<file path="src/rtl/instr_fetch_queue_if.sv">
// Fetch-queue bundle: instruction-memory request/response channel, branch
// redirect from decode, and the valid/ready instruction stream into decode.
// The master modport is the fetch queue; the slave modport is its environment
// (memory plus decode).
interface instr_fetch_queue_if;
  logic        imem_req;
  logic [15:0] imem_addr;
  logic        imem_ack;
  logic        imem_rvalid;
  logic [15:0] imem_rdata;
  logic        redirect;
  logic [15:0] redirect_pc;
  logic        out_valid;
  logic [15:0] out_instr;
  logic [15:0] out_pc;
  logic        out_ready;

  modport master (
    output imem_req, imem_addr, out_valid, out_instr, out_pc,
    input  imem_ack, imem_rvalid, imem_rdata, redirect, redirect_pc, out_ready
  );

  modport slave (
    input  imem_req, imem_addr, out_valid, out_instr, out_pc,
    output imem_ack, imem_rvalid, imem_rdata, redirect, redirect_pc, out_ready
  );
endinterface

</file>
<file path="src/rtl/instr_fetch_queue.sv">
// Instruction fetch queue for the 16-bit CPU front end.
// Keeps at most one instruction-memory request in flight. Each returned word
// is buffered with its PC in a DEPTH-entry FIFO that feeds decode in order.
// A redirect flushes the FIFO and restarts fetch at redirect_pc. A response
// that belongs to the flushed stream is dropped in the DISCARD state.
// Optional feature macro: FQ_BYPASS_EN. When it is defined, a response that
// arrives while the FIFO is empty is shown to decode in the same cycle. When
// decode takes it in that cycle, the word is not written into the FIFO.
module instr_fetch_queue #(
  parameter int unsigned DEPTH    = 4,
  parameter logic [15:0] RESET_PC = 16'h0000
) (
  input  logic               clock,
  input  logic               reset_n,
  instr_fetch_queue_if.master bus
);

  localparam int unsigned PTR_W = (DEPTH > 1) ? $clog2(DEPTH) : 1;
  localparam int unsigned CNT_W = PTR_W + 1;
  localparam logic [CNT_W-1:0] FULL_COUNT = CNT_W'(DEPTH);

  typedef enum logic [1:0] {
    FETCH   = 2'd0,
    WAIT    = 2'd1,
    DISCARD = 2'd2
  } state_t;

  state_t             state_q, state_d;
  logic [15:0]        fetchPc_q, fetchPc_d;
  logic [15:0]        reqPc_q, reqPc_d;
  logic [CNT_W-1:0]   count_q, count_d;
  logic [PTR_W-1:0]   rdPtr_q, rdPtr_d;
  logic [PTR_W-1:0]   wrPtr_q, wrPtr_d;
  logic [15:0]        instrMem_q [DEPTH];
  logic [15:0]        pcMem_q    [DEPTH];

  logic               reqOut;
  logic               rspAccept;
  logic               bypassHit;
  logic               queueValid;
  logic               push;
  logic               pop;
  logic               outValid;
  logic [15:0]        outInstr;
  logic [15:0]        outPc;

  // Fetch control: picks the next state, issues requests and moves the fetch PC.
  // A redirect always wins over the normal next PC.
  always_comb begin
    state_d   = state_q;
    fetchPc_d = fetchPc_q;
    reqPc_d   = reqPc_q;
    reqOut    = 1'b0;
    rspAccept = 1'b0;
    unique case (state_q)
      FETCH: begin
        reqOut = (count_q < FULL_COUNT) && !bus.redirect;
        if (reqOut && bus.imem_ack) begin
          state_d   = WAIT;
          reqPc_d   = fetchPc_q;
          fetchPc_d = fetchPc_q + 16'd1;
        end
      end
      WAIT: begin
        if (bus.imem_rvalid) begin
          state_d   = FETCH;
          rspAccept = !bus.redirect;
        end else if (bus.redirect) begin
          state_d = DISCARD;
        end
      end
      DISCARD: begin
        // A stale response that arrives during a second redirect still ends the
        // outstanding request. Without this, the FSM would wait forever.
        if (bus.imem_rvalid) begin
          state_d = FETCH;
        end
      end
      default: begin
        state_d = FETCH;
      end
    endcase
    if (bus.redirect) begin
      fetchPc_d = bus.redirect_pc;
    end
  end

  // Queue bookkeeping and head selection. The optional bypass forwards a word
  // that arrives into an empty queue directly to decode.
  always_comb begin
    queueValid = (count_q != '0);
    bypassHit  = 1'b0;
`ifdef FQ_BYPASS_EN
    bypassHit  = rspAccept && (count_q == '0);
`endif
    pop  = queueValid && bus.out_ready && !bus.redirect;
    push = rspAccept && !(bypassHit && bus.out_ready);

    outValid = queueValid;
    outInstr = queueValid ? instrMem_q[rdPtr_q] : 16'h0000;
    outPc    = queueValid ? pcMem_q[rdPtr_q]    : 16'h0000;
    if (bypassHit) begin
      outValid = 1'b1;
      outInstr = bus.imem_rdata;
      outPc    = reqPc_q;
    end

    if (bus.redirect) begin
      count_d = '0;
      rdPtr_d = '0;
      wrPtr_d = '0;
    end else begin
      count_d = count_q + CNT_W'(push) - CNT_W'(pop);
      rdPtr_d = rdPtr_q + PTR_W'(pop);
      wrPtr_d = wrPtr_q + PTR_W'(push);
    end
  end

  // Control state, fetch PC, occupancy and pointers. All of these are cleared
  // asynchronously so the outputs go quiet as soon as reset is asserted.
  always_ff @(posedge clock or negedge reset_n) begin
    if (!reset_n) begin
      state_q   <= FETCH;
      fetchPc_q <= RESET_PC;
      reqPc_q   <= RESET_PC;
      count_q   <= '0;
      rdPtr_q   <= '0;
      wrPtr_q   <= '0;
    end else begin
      state_q   <= state_d;
      fetchPc_q <= fetchPc_d;
      reqPc_q   <= reqPc_d;
      count_q   <= count_d;
      rdPtr_q   <= rdPtr_d;
      wrPtr_q   <= wrPtr_d;
    end
  end

  // FIFO payload storage. It has no reset because a slot is only read after it
  // has been written.
  always_ff @(posedge clock) begin
    if (push) begin
      instrMem_q[wrPtr_q] <= bus.imem_rdata;
      pcMem_q[wrPtr_q]    <= reqPc_q;
    end
  end

  assign bus.imem_req  = reqOut && reset_n;
  assign bus.imem_addr = fetchPc_q;
  assign bus.out_valid = outValid;
  assign bus.out_instr = outInstr;
  assign bus.out_pc    = outPc;

endmodule
</file>
<file path="src/flat_wrapper.sv">
// flat-port wrapper written by rule: the top's interface ports become plain ports
module instr_fetch_queue_flat 
#(
  parameter int unsigned DEPTH    = 4,
  parameter logic [15:0] RESET_PC = 16'h0000
)
  (clock, reset_n, bus_imem_req, bus_imem_addr, bus_out_valid, bus_out_instr, bus_out_pc, bus_imem_ack, bus_imem_rvalid, bus_imem_rdata, bus_redirect, bus_redirect_pc, bus_out_ready);
  instr_fetch_queue_if bus_i ();
  input  logic clock;
  input  logic reset_n;
  output wire logic [$bits(bus_i.imem_req)-1:0] bus_imem_req;
  output wire logic [$bits(bus_i.imem_addr)-1:0] bus_imem_addr;
  output wire logic [$bits(bus_i.out_valid)-1:0] bus_out_valid;
  output wire logic [$bits(bus_i.out_instr)-1:0] bus_out_instr;
  output wire logic [$bits(bus_i.out_pc)-1:0] bus_out_pc;
  input wire logic [$bits(bus_i.imem_ack)-1:0] bus_imem_ack;
  input wire logic [$bits(bus_i.imem_rvalid)-1:0] bus_imem_rvalid;
  input wire logic [$bits(bus_i.imem_rdata)-1:0] bus_imem_rdata;
  input wire logic [$bits(bus_i.redirect)-1:0] bus_redirect;
  input wire logic [$bits(bus_i.redirect_pc)-1:0] bus_redirect_pc;
  input wire logic [$bits(bus_i.out_ready)-1:0] bus_out_ready;
  assign bus_imem_req = bus_i.imem_req;
  assign bus_imem_addr = bus_i.imem_addr;
  assign bus_out_valid = bus_i.out_valid;
  assign bus_out_instr = bus_i.out_instr;
  assign bus_out_pc = bus_i.out_pc;
  assign bus_i.imem_ack = bus_imem_ack;
  assign bus_i.imem_rvalid = bus_imem_rvalid;
  assign bus_i.imem_rdata = bus_imem_rdata;
  assign bus_i.redirect = bus_redirect;
  assign bus_i.redirect_pc = bus_redirect_pc;
  assign bus_i.out_ready = bus_out_ready;
  instr_fetch_queue #(.DEPTH(DEPTH), .RESET_PC(RESET_PC)) u_core (.clock(clock), .reset_n(reset_n), .bus(bus_i));
endmodule
</file>
<file path="config.mk">
export PLATFORM = ihp-sg13g2
export DESIGN_NAME = instr_fetch_queue_flat
export DESIGN_NICKNAME = d
export VERILOG_FILES = /design/src/rtl/instr_fetch_queue_if.sv /design/src/rtl/instr_fetch_queue.sv /design/src/flat_wrapper.sv
export SDC_FILE = /design/constraint.sdc
export NUM_CORES = 1
export LEC_CHECK = 0
export ABC_CLOCK_PERIOD_IN_PS = 2800
export BUFFER_PORTS_ARGS = -buffer_cell sg13g2_buf_4
export CORE_MARGIN = 25
export CORE_UTILIZATION = 30
export CTS_CLUSTER_SIZE = 4
export DETAILED_ROUTE_END_ITERATION = 8
export HOLD_SLACK_MARGIN = 0.12
export MAX_ROUTING_LAYER = Metal4
export PLACE_DENSITY = 0.5
export REMOVE_ABC_BUFFERS = 1
export SLEW_MARGIN = 20
export SYNTH_ARGS = -nofsm -noshare
export SYNTH_HDL_FRONTEND = slang
export SYNTH_SLANG_ARGS = --single-unit
</file>
<file path="constraint.sdc">
create_clock -name clock -period 2.8 [get_ports clock]
set_clock_uncertainty 0.1 [all_clocks]
set_input_delay 0.7 -clock clock [delete_from_list [all_inputs] [get_ports clock]]
set_output_delay 0.7 -clock clock [all_outputs]
set_load 0.005 [all_outputs]
</file>
Word level (Yosys, flattened, before mapping)

Memory sizes are Yosys's and may differ from the RTL's.
Cells that the tools add are included.

Register bits: 41
Latch bits: 0
RAM bits: 128
Bits in read-only memories: 0
Bits of input ports: 38
Output and inout bits: 50
Logic and storage cells: 50
Memories: 2

Memories:

| name              | words | bits a word | read ports | clocked after Yosys merged registers in | write ports | line                    | text |
|---|---|---|---|---|---|---|---|
| u_core.instrMem_q | 4     | 16          | 1          | 0                                       | 1           | instr_fetch_queue.sv:34 | `logic [15:0] instrMem_q [DEPTH];` |
| u_core.pcMem_q    | 4     | 16          | 1          | 0                                       | 1           | instr_fetch_queue.sv:35 | `logic [15:0] pcMem_q [DEPTH];` |

Add/subtract/negate cells: 5
$mul: 0
Div/mod/pow operators: 0
Order comparisons: 1
Equality and inequality tests: 5
Shift-type cells: 0
Multiplexer cells: 18
Bitwise gates (word level): 0
Reductions and logical operators: 13

Operators by type and width:

| operator                                             | count |
|---|---|
| two-way mux 16 bit                                   | 5 |
| adder 16 x 1 -> 16 bit (second input constant)       | 1 |
| two-way mux 2 bit                                    | 6 |
| one-hot mux 2 bit (3 select lines)                   | 1 |
| logical AND 1 bit                                    | 5 |
| two-way mux 1 bit                                    | 5 |
| adder 2 x 1 -> 2 bit                                 | 2 |
| AND reduction 2 bit                                  | 2 |
| nonzero test 2 bit                                   | 2 |
| adder 3 x 1 -> 3 bit                                 | 1 |
| < comparator 3 bit (second input constant)           | 1 |
| two-way mux 3 bit                                    | 1 |
| != test 3 bit (second input constant)                | 1 |
| AND reduction 3 bit                                  | 1 |
| nonzero test 3 bit                                   | 1 |
| subtractor 3 x 1 -> 3 bit                            | 1 |
| equality test 2 x 1 -> 1 bit (second input constant) | 1 |
| equality test 2 bit (second input constant)          | 1 |
| logical NOT 2 bit                                    | 1 |
| != test 2 x 1 -> 1 bit (second input constant)       | 1 |
| != test 2 bit (second input constant)                | 1 |
| logical NOT 1 bit                                    | 1 |

Depth between registers and ports, before layout

Word-level depth: 6
Gate-level depth with buffers: 8
Mapped depth without buffers: 5

Worst setup path before layout

Ideal clock, no wire load.

Path kind: input port to output port
Start point: in bus_redirect
End point: out bus_imem_req
Arrival: 1161 ps
Data required time: 2000 ps
Path slack: 839 ps
Stages on the path: 4
Path buffers: 2
Path through: buf_1 -> buf_1 -> nor2b_1 -> and2_1

Longest elaborated chain between the ends: 4

RTL lines:

| what              | line                     | text |
|---|---|---|
| start, declared   | flat_wrapper.sv:19       | `input wire logic [$bits(bus_i.redirect)-1:0] bus_redirect;` |
| logical NOT 1 bit | instr_fetch_queue.sv:57  | `reqOut = (count_q < FULL_COUNT) && !bus.redirect;` |
| logical AND 1 bit | instr_fetch_queue.sv:57  |  |
| two-way mux 1 bit | instr_fetch_queue.sv:55  | `unique case (state_q)` |
| logical AND 1 bit | instr_fetch_queue.sv:148 | `assign bus.imem_req = reqOut && reset_n;` |
| end, declared     | flat_wrapper.sv:11       | `output wire logic [$bits(bus_i.imem_req)-1:0] bus_imem_req;` |

No other way between the ends.

Worst setup path after layout

Start point: reg u_core.rdPtr_q[0]
End point: out bus_out_pc[12]

Longest elaborated chain between the ends: 2

RTL lines:

| what                     | line                     | text |
|---|---|---|
| start, declared          | instr_fetch_queue.sv:32  | `logic [PTR_W-1:0] rdPtr_q, rdPtr_d;` |
| start signal, assigned   | instr_fetch_queue.sv:134 | `rdPtr_q <= rdPtr_d;` |
| memory read (4 x 16 bit) | n/a                      |  |
| two-way mux 16 bit       | instr_fetch_queue.sv:101 | `outPc = queueValid ? pcMem_q[rdPtr_q] : 16'h0000;` |
| end, declared            | flat_wrapper.sv:15       | `output wire logic [$bits(bus_i.out_pc)-1:0] bus_out_pc;` |

No other way between the ends.

==> key figures <==
Critical path
  • R2r startpoint: u_core.state_q[1]
  • R2R setup slack: 1.09 ns
  • R2R depth: 5
  • Worst path slowest cell: buf_1
  • Largest fanout on the critical path: 8
  • Kind of end point of the critical path: output port
  • Crit start category: flip-flop
  • CP required: roughly 2.0 ns
  • Crit path from: u_core.rdPtr_q[0]
  • Crit Path Class: flip-flop to output port
  • Max stage delay on crit path: 0.42 ns
  • FF-to-FF End: u_core.instrMem_q[0][5]
  • CP Cell Sequence: buf_1 > mux4_1 > and2_1 > buf_4
  • WP data arrival: 1.60 ns

Placed design
  • Placed Area: 16230 µm²
  • GPL Wtd Cong: 0.6124
  • I/O Buffers: 87
  • Pre-CTS WS: 0.4588 ns
  • Post-DP HPWL: roughly 20 mm

STA
  • Max-slew violation count: 0
  • Minimum clock period: approximately 2.4 ns
  • Worst hold slack: approximately 0.22 ns
  • Final period utilization: 0.8565
  • Slew at the pin closest to its max-slew limit: 0.5817 ns
  • RSZ-0062 raised after global routing: no
  • Max Freq: between 400 and 500 MHz
  • Rel. slew slack: 0.7680
  • Hold Vio Cnt, Final: 0
  • Endpoints failing setup: 0
  • Max-fanout violation count: 1
  • Setup_tns: 0 ns
  • Final worst slack: 0.4018 ns

Layout
  • Multi-input gate area: roughly 5300 µm²
  • Synth-to-layout area growth: 25.82%
  • Final cell utilization of the core: 0.3813
  • Nets: between 800 and 900
  • Share of cells above drive strength 1: 0.1827
  • FF+latch area: roughly 8300 µm²
  • Fin area: 17790 µm²
  • ANT cells: 0
  • Fillers: approximately 2800

Power and ir drop
  • Seq pwr share: 0.548
  • Sw frac: 0.1680
  • Pleak: 1.929 µW
  • Clock share of power: 0.352
  • PwrDens: 399.3 nW/µm²
  • Worst VDD drop: 3.000 mV
  • Combinational power share: 0.100
  • P_sw: 1193 µW
  • Cell internal pwr: 5907 µW

Floorplanning
  • Total Die Area: between 70000 and 80000 µm²
  • I/O Pins: 88
  • Starting Density: 0.3031
  • N_taps: 0
  • Core box area: 46640 µm²
  • Die Ht: roughly 270 µm
  • Die Wd: 267.1 µm
  • Core Rows: 57

Worst hold path
  • Hold crit path type: flip-flop to flip-flop
  • Hold path start: u_core.instrMem_q[3][1]
  • Worst hold stages: 1
  • Hold worst-path end: u_core.instrMem_q[3][1]

Logic synthesis
  • Average size of a mapped cell: 26.57 µm²
  • Synth Cell Area: 14140 µm²
  • Synthesized flop and latch total: 169
  • Yosys warns: 1
  • Xor/xnor share of the synthesized area: 0.02156
  • Distinct cells, synth: 27
  • Complex-gate fraction of the synthesized area: 0.01566
  • Simple-Gate Fraction of Synth Area: 0.06751
  • Post-synthesis sequential area ratio: 0.5857
  • Syn Inst Count: 532
  • Mux cell area share after synthesis: 0.2711
  • Largest family of logic cells by synthesized area: multiplexers

CTS
  • Postcts setup bufs: 0
  • Register clock-pin slew on the reported worst setup and hold paths: 0.03 ns
  • CTS buffer count: 49
  • Clk root buf: buf_8
  • Sink Count: roughly 170
  • Clock insertion delay at the later pin of the skew report: between 0.3 and 0.4 ns
  • CTS Hold Bufs: 0
  • CTS tree: done
  • CTS max path bufs: 3
  • CTS resizes: 0
  • CTS H-tree depth: 5

Routing
  • Final WL: approximately 27 mm
  • DR vias: ~4700
  • WL/cell: 32.64 µm
  • DRC viols: 0
  • Antenna Violating Nets Remaining: 0
  • DR iter-0 viols: roughly 140
  • First drt pass iteration count: 4
  • Via/cell ratio: 5.682

Global routing
  • Number of global-route vias before repair: 5432
  • Pin count of the biggest net entering global routing: 17
  • Global-route wire length before repair: 40.98 mm
  • Antenna violations before repair: 0
  • Total grt overflow: 0
  • Total GRT Usage: 0.06940

Job
  • Max Cap Violations: 0

Run status
  • Violated checks: fanout limit
  • Status: finished, violations left
[worst max-delay path by stage]
| stage | end | slack (ns) | depth (start not counted) |
|---|---|---|---|
| final | bus_out_pc[12] | 0.40 | 4 |
| after global routing | bus_out_pc[12] | 0.26 | 4 |
| after CTS | bus_out_pc[12] | 0.32 | 4 |
| after detailed placement | u_core.instrMem_q[0][9] | 0.46 | 6 |
| after global placement | u_core.pcMem_q[0][7] | 0.51 | 6 |
| after floorplan | u_core.instrMem_q[0][0] | 0.07 | 3 |
[Yosys cell counts]
| library cell | number | area [µm²] |
|---|---|---|
| dfrbpq_1 | 169 | 8279 |
| nor4_2 | 5 | 108.9 |
| xor2_1 | 12 | 174.2 |
| buf_1 | 13 | 94.35 |
| a21oi_1 | 6 | 54.43 |
| nor3_2 | 1 | 16.33 |
| nor2b_1 | 3 | 27.22 |
| nor3_1 | 4 | 36.29 |
| nand2_1 | 24 | 174.2 |
| nand2b_1 | 2 | 18.14 |
| nand4_1 | 9 | 97.98 |
| or3_1 | 1 | 12.70 |
| mux2_1 | 144 | 2613 |
| nand3_1 | 5 | 45.36 |
| buf_2 | 5 | 45.36 |
| nand3b_1 | 1 | 12.70 |
| buf_8 | 13 | 306.6 |
| inv_1 | 6 | 32.66 |
| buf_4 | 4 | 58.06 |
| and2_1 | 35 | 317.5 |
| a21o_1 | 1 | 12.70 |
| o21ai_1 | 17 | 154.2 |
| and4_1 | 2 | 29.03 |
| xnor2_1 | 9 | 130.6 |
| tiehi | 1 | 7.258 |
| mux4_1 | 32 | 1219 |
| nor2_1 | 8 | 58.06 |
[flip-flops by register name (all words and copies together), names as in the netlist]
name	count
u_core.count_q	3
u_core.rdPtr_q	2
u_core.reqPc_q	16
u_core.bus.imem_addr	16
u_core.instrMem_q	64
u_core.state_q	2
u_core.wrPtr_q	2
u_core.pcMem_q	64
[placed cells by master (no fill, tap or decap)]
| master | netlist | routed |
|---|---|---|
| xnor2_1 | 9 | 9 |
| o21ai_1 | 17 | 17 |
| mux4_1 | 32 | 32 |
| nor4_2 | 5 | 5 |
| or3_1 | 1 | 1 |
| inv_1 | 6 | 15 |
| nand2_1 | 24 | 24 |
| mux2_1 | 144 | 144 |
| buf_1 | 13 | 44 |
| xor2_1 | 12 | 12 |
| buf_2 | 5 | 5 |
| nor2b_1 | 3 | 3 |
| nor3_1 | 4 | 4 |
| a21oi_1 | 6 | 6 |
| a21o_1 | 1 | 1 |
| and4_1 | 2 | 2 |
| nand2b_1 | 2 | 2 |
| nand3b_1 | 1 | 1 |
| nand4_1 | 9 | 9 |
| dfrbpq_1 | 169 | 169 |
| buf_4 | 4 | 89 |
| buf_8 | 13 | 34 |
| nor3_2 | 1 | 1 |
| nor2_1 | 8 | 8 |
| and2_1 | 35 | 35 |
| buf_16 | 0 | 16 |
| tiehi | 1 | 128 |
| nand3_1 | 5 | 5 |
[through the flow]
step | total power (µW) | cells
floorplan | 4355 | 624
global placement | 4637 | 763
detailed placement | 4648 | 763
CTS | 7159 | 821
global route | 7355 | 821
finish | 7102 | 821
[area by class of cell]
type                            count  share of cell area
Timing Repair Buffer              139             0.09446
Clock inverter                      9            0.002754
Multi-Input combinational cell    321              0.2987
Clock buffer                       49             0.08457
Sequential cell                   169              0.4655
Tie cell                          128             0.05223
Inverter                            6            0.001836
[worst max-delay path, delay by kind of cell (launching register included)]
kind | cells | cell delay, ns
AND/OR/NAND/NOR | 1 | 0.10
buffers and inverters | 2 | 0.50
multiplexers | 1 | 0.35
flip-flops | 1 | 0.29
[power by group through the flow]
stage / registers, µW / logic (µW) / clock network, µW
floorplan: 3880 / 479 / 0
global placement: 3920 / 718 / 0
detailed placement: 3930 / 719 / 0
CTS: 3900 / 725 / 2530
global route: 3930 / 779 / 2640
finish: 3900 / 709 / 2500
[metal layers]
| metal | GRT usage | up-vias | routed length (µm) |
|---|---|---|---|
| Metal1 | - | 2536 | - |
| Metal2 | 0.1155 | 2115 | 13930 |
| Metal3 | 0.08783 | 14 | 12820 |
| Metal4 | 0 | 0 | 48 |
| Metal5 | - | - | 0 |
[logic make-up after synthesis]
group / after synthesis
buffers and inverters: 41
multiplexers: 176
AO/OA/AOI/OAI: 24
flip-flops: 169
other: 1
AND/OR/NAND/NOR: 100
XOR/XNOR: 21
(Power assumes the default switching activity.)
